`config.mk`:
```
export PLATFORM = asap7
export DESIGN_NAME = operand_collector
export DESIGN_NICKNAME = d
export VERILOG_FILES = /design/src/rtl/operand_collector_pkg.sv /design/src/rtl/operand_collector_bus_reg.sv /design/src/rtl/operand_collector.sv
export SDC_FILE = /design/constraint.sdc
export NUM_CORES = 1
export LEC_CHECK = 0
export BUFFER_PORTS_ARGS = -buffer_cell BUFx2_ASAP7_75t_R
export CORE_ASPECT_RATIO = 2
export CORE_MARGIN = 0.5
export CORE_UTILIZATION = 30
export CORNER = WC
export CTS_BUF_LIST = BUFx8_ASAP7_75t_R
export CTS_CLUSTER_DIAMETER = 50
export DETAILED_ROUTE_END_ITERATION = 16
export GPL_ROUTABILITY_DRIVEN = 0
export PLACE_DENSITY = 0.51
export SLEW_MARGIN = 20
export SYNTH_ARGS = -nofsm -noshare
export SYNTH_HDL_FRONTEND = slang
export SYNTH_SLANG_ARGS = --single-unit
```
`constraint.sdc`:
```
# times in ps, capacitances in fF
create_clock -name clk -period 480 [get_ports clk]
set_clock_uncertainty 20 [all_clocks]
set_input_delay 96 -clock clk [delete_from_list [all_inputs] [get_ports clk]]
set_output_delay 96 -clock clk [all_outputs]
set_load 3 [all_outputs]
```
`src/rtl/operand_collector_pkg.sv`:
```
// Shared constants for the operand collector.
// Holds the FILL/HOLD state encoding.
package operand_collector_pkg;

  typedef enum logic {
    FILL = 1'b0,
    HOLD = 1'b1
  } oc_state_e;

endpackage

```
`src/rtl/operand_collector_bus_reg.sv`:
```
// One operand slot: enable-load register.
// Async active-low reset, sync clear (clear wins).
module bus_reg #(
  parameter int W = 4
) (
  input  logic         clk,
  input  logic         rst_n,
  input  logic         clear,
  input  logic         en,
  input  logic [W-1:0] d,
  output logic [W-1:0] q
);

  // Load on enable; clear zeroes the slot
  always_ff @(posedge clk or negedge rst_n) begin
    if (!rst_n)     q <= '0;
    else if (clear) q <= '0;
    else if (en)    q <= d;
  end

endmodule

```
`src/rtl/operand_collector.sv`:
```
// Collects NB_INS operand words into one set.
// Optional OPERAND_COLLECTOR_OVERLAP_EN: accept in HOLD.
module operand_collector
  import operand_collector_pkg::*;
#(
  parameter int BUS_WIDTH = 4,
  parameter int NB_INS    = 3,
  localparam int CW       = $clog2(NB_INS + 1)
) (
  input  logic                        clk,
  input  logic                        rst_n,
  input  logic                        clear,
  input  logic                        in_valid,
  output logic                        in_ready,
  input  logic [BUS_WIDTH-1:0]        in_bus,
  output logic                        out_valid,
  input  logic                        out_ready,
  output logic [NB_INS*BUS_WIDTH-1:0] out_buses,
  output logic [CW-1:0]               count
);

  oc_state_e   state, state_nxt;
  logic [CW-1:0] count_nxt;
  logic [CW-1:0] wr_idx;
  logic [NB_INS-1:0] wr_en;
  logic        accept, consume;

  assign accept  = in_valid & in_ready & ~clear;
  assign consume = out_valid & out_ready & ~clear;

  // State and fill count registers
  always_ff @(posedge clk or negedge rst_n) begin
    if (!rst_n) begin
      state <= FILL;
      count <= '0;
    end else begin
      state <= state_nxt;
      count <= count_nxt;
    end
  end

  // Next state and next count
  always_comb begin
    state_nxt = state;
    count_nxt = count;
    if (clear) begin
      state_nxt = FILL;
      count_nxt = '0;
    end else begin
      unique case (state)
        FILL: begin
          if (accept) begin
            count_nxt = CW'(count + 1'b1);
            if (count == CW'(NB_INS - 1))
              state_nxt = HOLD;
          end
        end
        HOLD: begin
          if (consume) begin
            state_nxt = FILL;
            count_nxt = accept ? CW'(1) : '0;
          end
        end
        default: begin
          state_nxt = FILL;
          count_nxt = '0;
        end
      endcase
    end
  end

  // Handshake outputs and slot write enables
  always_comb begin
    in_ready  = 1'b0;
    out_valid = 1'b0;
    wr_idx    = count;
    wr_en     = '0;
    unique case (state)
      FILL: in_ready = 1'b1;
      HOLD: begin
        out_valid = 1'b1;
        wr_idx    = '0;
`ifdef OPERAND_COLLECTOR_OVERLAP_EN
        in_ready  = out_ready;
`else
        in_ready  = 1'b0;
`endif
      end
      default: in_ready = 1'b0;
    endcase
    for (int i = 0; i < NB_INS; i++)
      wr_en[i] = accept && (wr_idx == CW'(i));
  end

  for (genvar i = 0; i < NB_INS; i++) begin : g_slot
    bus_reg #(.W(BUS_WIDTH)) u_slot (
      .clk  (clk),
      .rst_n(rst_n),
      .clear(clear),
      .en   (wr_en[i]),
      .d    (in_bus),
      .q    (out_buses[i*BUS_WIDTH +: BUS_WIDTH])
    );
  end

endmodule

```
==> flow_summary.toml, run 1 <==
[status]
status = "finished, final reports clean"

[worst_setup_path]
worstPathCellList = "INVx1, BUFx2"
cp_top_family = "flip-flops"
worst_r2r_path_depth = 3
startpoint_type = "flop"
slowest_delay_ps = 137
path_buf_inv = 2
end_kind = "output port"
r2r-end = "g_slot[0].u_slot.q[3]"
r2r_start = "count[0]"
crit_slowest_cell = "DFFASRHQNx1"
ff2ff_setup_slack_ps = 119
critPathArrivalTime_ps = 279
critPathMaxFanout = 10
crit_required_ps = 364
critical_path_class = "flop to output port"

[drt]
routedWlPerCell_um = 1.16
wl_um = 220
vias_per_cell = 4.55
drt.antenna.violating_nets = 0
vias = 860
drc = 0
first_pass_iters = 3
dr.first_iter.drc_count = 8

[timing]
worst_pin_slew_ps = 135
tns_ps = 0
post-route-period-util = 0.823
setup_viol = 0
slew_viol_final = 0
relSlewSlack = 0.578
rsz0062_at_grt = "no"
max_freq_mhz = 2530
min_period_ps = 395
hold_viol = 0

[synthesis]
netlist_top_cells_count = "INVx1 (16), DFFASRHQNx1 (15), BUFx6f (9), NOR2x1 (8), OA211x2 (6)"
syn-instance-count = 90
synth_top_cells_by_area = "DFFASRHQNx1 (45%), BUFx6f (10%), INVx1 (5.5%)"
synthArstFlopShare = 1.00
yosys.cell_types.count = 22
synth-seq-cells = 15
avgSynthCellArea_sq_um = 0.142
synth_ff_type = "DFFASRHQNx1"
yosys_warnings = 1
synth_most_common_cell = "INVx1"
syn_area_sq_um = 12.8
synth_top_cell_by_area = "DFFASRHQNx1"
yosysSeqAreaShare = 0.445
synth_top_area_frac = 0.445

[clock_network]
cts_hold_buf = 0
cts_tree = "built"
clkTransAtPathRegs_ps = 20
insertion_delay_ps = 62
cts_buffer_depth = 2
ctsResizeCount = 0
root_buffer = "BUFx8"
post-cts-setup-buffer-count = 0
cts.sinks = 15
cts_inserted_buffers = 3
htreeDepth = 1

[pwr]
peakVddDrop_mv = 1.33
p_leak_uw = 0.163
p_per_area_mw_per_mm2 = 3990
finalPower_uw = 64.7

[placement]
io_buffers = 24
dp_hpwl_um = 163

[floorplanning]
die_area_sq_um = 57.4
die_h_um = 10.2
die_w_um = 5.61
core_sq_um = 41.6
initial_core_util = 0.307
io_pins = 25
std_cell_rows = 34

[global_routing]
grt.overflow.total = 0
grt_pass1_wl_um = 344
grt_pass1_vias = 758
grt_usage = 0.0513
grt_max_degree = 16

[final_layout]
fin_nets = 131
drive_gt1_frac = 0.438
area_growth_pct = 26.9
utilization = 0.389
nFillCells = 235
diodes = 0

[min_path]
worst_hold_path_type = "input port to async pin"

[flow_run]
cap_violations = 0
how the worst max path moves through the flow:
| stage | slack, ps | startpoint | to | cells after the start |
|---|---|---|---|---|
| floorplan | 125 | state | g_slot[2].u_slot.q[3] | 5 |
| global route | 75 | state | out_valid | 2 |
| global placement | 119 | count[0] | g_slot[0].u_slot.q[2] | 3 |
| detailed placement | 118 | count[0] | g_slot[0].u_slot.q[2] | 3 |
| finish | 85 | state | out_valid | 2 |
| CTS | 83 | state | out_valid | 2 |
cell type report:
class,count,area [sq um],share of cell area
Clock buffer,3,0.525,0.0324
Clock inverter,1,0.0437,0.00270
Inverter,18,0.831,0.0513
Multi-Input combinational cell,45,4.74,0.292
Sequential cell,15,5.69,0.351
Tap cell,68,1.98,0.122
Tie cell,15,0.656,0.0405
Timing Repair Buffer,24,1.75,0.108
metrics by stage:
stage | area [sq um] | setup slack (ps) | hold WS (ps) | instances
4_1_cts | 16.2 | 83.4 | 25.2 | 189
3_5_place_dp | 15.6 | 118 | 96.3 | 185
3_3_place_gp | 15.6 | 119 | 95.9 | 185
2_1_floorplan | 13.4 | 125 | 47.8 | 104
6_report | 16.2 | 84.8 | 23.0 | 189
5_1_grt | 16.2 | 75.1 | 26.0 | 189
per-layer routing:
metal | wire length, um | vias up | track usage
M1 | - | 331 | -
M2 | 87 | 471 | 0.125
M3 | 106 | 47 | 0.0926
M4 | 17 | 11 | 0.0104
M5 | 8 | 0 | 0.0263
M6 | 0 | 0 | 0
M7 | 0 | - | 0
cell usage in the layout, fill, tap and decap left out, drive strengths merged:
cell type,instances
NOR2,8
NAND2,2
AOI21,1
AO21,4
AND4,5
AND3,1
OA211,6
OR4,4
XOR2,1
AND2,4
OR3,2
DFFASRHQN,15
OA31,1
TIEHI,15
OR2,1
BUF,27
OA21,5
INV,19
registers in the layout (all words and copies together), names as in the netlist:
signal and count:
count 2, g_slot.u_slot.q 12, state 1
worst reg2reg max path: stages, from the launching register on:
cell and delay, ps:
DFFASRHQNx1 139, AND4x2 101, AND2x2 42, OA21x2 30
power by group:
group / leakage (uW) / switching, uW / internal, uW / total [uW]
Sequential: 0.0287 / 1.76 / 20.4 / 22.2
Combinational: 0.124 / 8.43 / 6.92 / 15.5
Clock: 0.0103 / 10.1 / 16.9 / 27.1
cells by family (layout without fill, tap and decap cells):
group,count (synthesis),after routing,share of synthesized area
buf+inv,29,46,0.180
other cells,1,15,0.00342
simple gates,27,27,0.210
flops,15,15,0.445
compound gates,17,17,0.148
xor+xnor,1,1,0.0126
Note: power is estimated with default switching activity, not from simulation.
==> inputs of run 2 (changes only) <==
--- a/config.mk
+++ b/config.mk
@@ -14,7 +14,7 @@
 export CTS_CLUSTER_DIAMETER = 50
 export DETAILED_ROUTE_END_ITERATION = 16
 export GPL_ROUTABILITY_DRIVEN = 0
-export PLACE_DENSITY = 0.51
+export PLACE_DENSITY = 0.53
 export SLEW_MARGIN = 20
 export SYNTH_ARGS = -nofsm -noshare
 export SYNTH_HDL_FRONTEND = slang
==> constraint.sdc (replaced) <==
# times in ps, capacitances in fF
create_clock -name clk -period 335 [get_ports clk]
set_clock_uncertainty 20 [all_clocks]
set_input_delay 67 -clock clk [delete_from_list [all_inputs] [get_ports clk]]
set_output_delay 67 -clock clk [all_outputs]
set_load 3 [all_outputs]
==> run 2 against run 1 <==
First-iteration DRC count shrank 63%. Sequential share of layout area down 2.4 points. Sequential cell count stayed put. Global-route usage increased by 0.41 points. Routed wire length rose by 5.9%. Non-clock buffer count rose by 13. Die area is the same. Clock power increased by 41%. Combinational power up 77%. Sequential power is 38% higher. Via count grew 2.9%.
==> flow_summary.toml, run 2 (synthesis results as in run 1) <==
[status]
status = "finished, final reports clean"

[drt]
wl_m3_um = 115
drt.antenna.violating_nets = 0
routedWlPerCell_um = 1.15
vias = 885
drc = 0
routed-wl-m4_um = 18
vias_per_cell = 4.38
dr.first_iter.drc_count = 3
first_pass_iters = 2
wl_um = 233
wl_m2_um = 93

[pwr]
peakVddDrop_mv = 2.29
p_per_area_mw_per_mm2 = 5540
power.switching_uw = 29.9
combPwrFrac = 0.284
pwr-share-clk = 0.397
intPower_uw = 66.3
finalPower_uw = 96.3
pwr-share-seq = 0.319
switching_share = 0.310
p_leak_uw = 0.187

[global_routing]
grt_pass1_wl_um = 379
grt_max_degree = 16
grt_pass1_vias = 861
grt.overflow.total = 0
grt_usage = 0.0554

[worst_setup_path]
ff2ff_setup_slack_ps = 7
critical_path_class = "flop to flop"
critPathMaxFanout = 5
crit_required_ps = 368
critPathArrivalTime_ps = 361
end_kind = "flop"
startpoint_type = "flop"
worst_r2r_path_depth = 5

[timing]
tns_ps = 0
min_period_ps = 328
worst_pin_slew_ps = 105
setup_viol = 0
rsz0062_at_grt = "no"
post-route-period-util = 0.979
relSlewSlack = 0.673
hold_viol = 0
slew_viol_final = 0
max_freq_mhz = 3050

[clock_network]
htreeDepth = 1
cts_buffer_depth = 2
cts.sinks = 15
insertion_delay_ps = 62
root_buffer = "BUFx8"
cts_tree = "built"
cts_inserted_buffers = 3
clkTransAtPathRegs_ps = 20

[final_layout]
regMostFlops = "g_slot.u_slot.q"
diodes = 0
drive_gt1_frac = 0.507
final_common_cell = "BUFx2"
reg.largest.list = "g_slot.u_slot.q (12), count (2), state (1)"
final_cell_mix = "BUFx2 (31), INVx1 (16), DFFASRHQNx1 (15), TIEHIx1 (15), NOR2x1 (8)"
largest_reg_flops = 12
fin_nets = 144
utilization = 0.418
area_growth_pct = 36.2

[floorplanning]
io_pins = 25
initial_core_util = 0.307
core_sq_um = 41.6
std_cell_rows = 34
die_area_sq_um = 57.4
die_w_um = 5.61
die_h_um = 10.2

[placement]
dp_hpwl_um = 175
io_buffers = 24

[min_path]
worst_hold_path_type = "input port to async pin"

[flow_run]
cap_violations = 0
==> run 2: what timing repair did <==
item / CTS / global route
hold buffers: 1 / 0
setup buffers: 5 / 1
resized for setup: 4 / 4
setup endpoints to repair: 4 / 7
pin swaps: 0 / 1
hold endpoints to repair: 15 / 0
==> run 2: final cells by class <==
cell class | instances | area [sq um]
flip-flops and latches | 15 | 5.69
fillers | 230 | 24.2
inverters | 18 | 0.860
clock buffers | 3 | 0.525
repair buffers | 37 | 2.84
tie cells | 15 | 0.656
multi-input cells | 45 | 4.80
clock inverters | 1 | 0.0437
well taps | 68 | 1.98
==> run 2: metal layers <==
metal | up-vias | GRT usage | share of wire
M1 | 357 | - | -
M2 | 485 | 0.121 | 0.40
M3 | 35 | 0.114 | 0.49
M4 | 8 | 0.0144 | 0.077
M5 | 0 | 0.0196 | 0.026
M6 | 0 | 0 | 0
M7 | - | 0 | 0
==> run 2: worst max-delay path, cell delays in order (launching register included) <==
cell and delay [ps]:
DFFASRHQNx1 87, BUFx3 35, BUFx2 36, NAND2x1 26
OR4x1 61, OA211x2 55
==> run 2: path summary, 6_finish.rpt <==
kind,startpoint,end
setup / recovery,state,g_slot[1].u_slot.q[2]
hold / removal,rst_n,g_slot[0].u_slot.q[2]
setup reg to reg,state,g_slot[1].u_slot.q[2]
hold reg to reg,g_slot[2].u_slot.q[2],g_slot[2].u_slot.q[2]
max in group asynchronous,rst_n,state
min in group clk,out_ready,state
==> run 2: power by group through the flow <==
stage	Clock (uW)	Combinational [uW]	Sequential (uW)
5_1_grt	39.9	28.8	30.9
3_5_place_dp	0	24.7	31.5
4_1_cts	38.8	27.1	30.8
2_1_floorplan	0	22.0	31.2
3_3_place_gp	0	24.8	31.5
6_report	38.2	27.4	30.7
==> run 2: through the flow <==
stage               cells  area (sq um)  hold WS (ps)  setup slack, ps
detailed placement    191          16.2          67.3             9.06
CTS                   201          17.3          19.8             1.31
finish                202          17.4          18.5             7.16
global placement      191          16.2          67.6             7.42
global route          202          17.4          23.0            0.958
floorplan             104          13.4          18.8            -8.76
==> inputs of run 3 (changes only) <==
--- a/config.mk
+++ b/config.mk
@@ -5,7 +5,7 @@
 export SDC_FILE = /design/constraint.sdc
 export NUM_CORES = 1
 export LEC_CHECK = 0
-export BUFFER_PORTS_ARGS = -buffer_cell BUFx2_ASAP7_75t_R
+export BUFFER_PORTS_ARGS = -buffer_cell BUFx3_ASAP7_75t_R
 export CORE_ASPECT_RATIO = 2
 export CORE_MARGIN = 0.5
 export CORE_UTILIZATION = 30
@@ -14,7 +14,9 @@
 export CTS_CLUSTER_DIAMETER = 50
 export DETAILED_ROUTE_END_ITERATION = 16
 export GPL_ROUTABILITY_DRIVEN = 0
+export HOLD_SLACK_MARGIN = 15.0
 export PLACE_DENSITY = 0.53
+export SKIP_CTS_REPAIR_TIMING = 1
 export SLEW_MARGIN = 20
 export SYNTH_ARGS = -nofsm -noshare
 export SYNTH_HDL_FRONTEND = slang
==> run 3 against run 2 <==
Design area increased by 3.4%. Largest power group unchanged. Register-to-register slack barely moved. Routed wire length is 0.86% higher. Hold slack better by 3.6 ps. First-iteration DRC count increased by 100%. Cell count up 1.5%. Sequential share of layout area down 1.1 points. Power increased by 1.2%. Sequential power about the same. Core utilization increased by 1.4 points. Global-route usage decreased by 0.092 points. Critical path depth shrank 2.
==> flow_summary.toml, run 3 (synthesis results as in run 1) <==
[drt]
first_pass_iters = 3
vias = 881
routedWlPerCell_um = 1.15
drc = 0
dr.first_iter.drc_count = 6
drt.antenna.violating_nets = 0
vias_per_cell = 4.30
wl_um = 235

[pwr]
pwr-share-clk = 0.389
finalPower_uw = 97.5
combPwrFrac = 0.296
pwr-share-seq = 0.316
p_per_area_mw_per_mm2 = 5420
switching_share = 0.304
p_leak_uw = 0.210
power.switching_uw = 29.6
intPower_uw = 67.6
peakVddDrop_mv = 2.09

[clock_network]
cts.sinks = 15
cts_buffer_depth = 2
insertion_delay_ps = 61
htreeDepth = 1
cts_tree = "built"
root_buffer = "BUFx8"
cts_inserted_buffers = 3
clkTransAtPathRegs_ps = 19

[floorplanning]
core_sq_um = 41.6
die_w_um = 5.61
initial_core_util = 0.307
std_cell_rows = 34
die_h_um = 10.2
die_area_sq_um = 57.4
io_pins = 25

[final_layout]
final_cell_mix = "BUFx3 (26), INVx1 (16), DFFASRHQNx1 (15), TIEHIx1 (15), BUFx2 (13)"
reg.largest.list = "g_slot.u_slot.q (12), count (2), state (1)"
fin_cells = 205
area_growth_pct = 40.8
final_common_cell = "BUFx3"
drive_gt1_frac = 0.526
stdcell_area_sq_um = 18.0
fin_nets = 147
largest_reg_flops = 12
utilization = 0.432
diodes = 0
regMostFlops = "g_slot.u_slot.q"

[placement]
dp_hpwl_um = 180
io_buffers = 24
placed_cells = 190
placement.cell_area_sq_um = 16.4

[worst_setup_path]
worst_r2r_path_depth = 5
worstPathCellList = "BUFx6f, INVx3, BUFx3"
end_kind = "output port"
crit_path_start = "count[0]"
crit_cells = 3
crit_required_ps = 248
critPathMaxFanout = 8
path_buf_inv = 3
r2r_start = "state"
slowest_delay_ps = 98
critical_path_class = "flop to output port"
crit_slowest_cell = "DFFASRHQNx1"
crit_end = "count[0]"
startpoint_type = "flop"
critPathArrivalTime_ps = 243
ff2ff_setup_slack_ps = 9
cp_top_family = "flip-flops"
r2r-end = "g_slot[2].u_slot.q[3]"

[timing]
tns_ps = 0
setup_viol = 0
post-route-period-util = 0.984
max_freq_mhz = 3030
min_period_ps = 330
slew_viol_final = 0
worst_pin_slew_ps = 101
hold_viol = 0
rsz0062_at_grt = "no"
relSlewSlack = 0.683

[global_routing]
grt_max_degree = 16
grt_pass1_wl_um = 374
grt_pass1_vias = 843
grt_usage = 0.0545
grt.overflow.total = 0

[min_path]
worst_hold_path_type = "input port to flop"

[flow_run]
cap_violations = 0

[status]
status = "finished, final reports clean"
## run 3: worst min path at each step
stage / startpoint / endpoint / slack (ps) / cells after the start
detailed placement: rst_n / g_slot[0].u_slot.q[2] / 56 / 1
global route: out_ready / state / 24 / 3
floorplan: rst_n / count[0] / 19 / 0
finish: out_ready / state / 22 / 3
CTS: rst_n / g_slot[0].u_slot.q[0] / -13 / 1
global placement: rst_n / g_slot[0].u_slot.q[2] / 55 / 1
## run 3: stage by stage
stage	setup WS (ps)	hold slack [ps]
floorplan	-8.76	18.8
global placement	15.9	54.7
detailed placement	13.8	55.6
CTS	-26.5	-13.0
global route	1.70	24.0
finish	5.45	22.1
## run 3: power groups by stage
stage	combinational [uW]	clock [uW]	sequential [uW]
floorplan	22.0	0	31.2
global placement	26.0	0	31.5
detailed placement	26.1	0	31.5
CTS	26.2	38.5	30.9
global route	30.3	39.4	30.9
finish	28.8	37.9	30.8
## run 3: worst reg2reg max path: cells and delay by family, from the launching register on
| family | cells | stage delay [ps] |
|---|---|---|
| flops | 1 | 93 |
| buf+inv | 2 | 73 |
| simple gates | 2 | 68 |
| compound gates | 1 | 44 |
## run 3: cell type report
cell class / instances / area [sq um]
tie: 15 / 0.656
timing repair buffer: 40 / 3.37
sequential: 15 / 5.69
fill: 240 / 23.7
multi-input combinational: 45 / 4.86
clock inverter: 1 / 0.0437
clock buffer: 3 / 0.525
inverter: 18 / 0.860
tap: 68 / 1.98
## run 3: metal layers
metal / wire length [um] / up-vias / GRT usage
M1: - / 363 / -
M2: 84 / 471 / 0.118
M3: 125 / 39 / 0.113
M4: 19 / 8 / 0.0136
M5: 6 / 0 / 0.0196
M6: 0 / 0 / 0
M7: 0 / - / 0
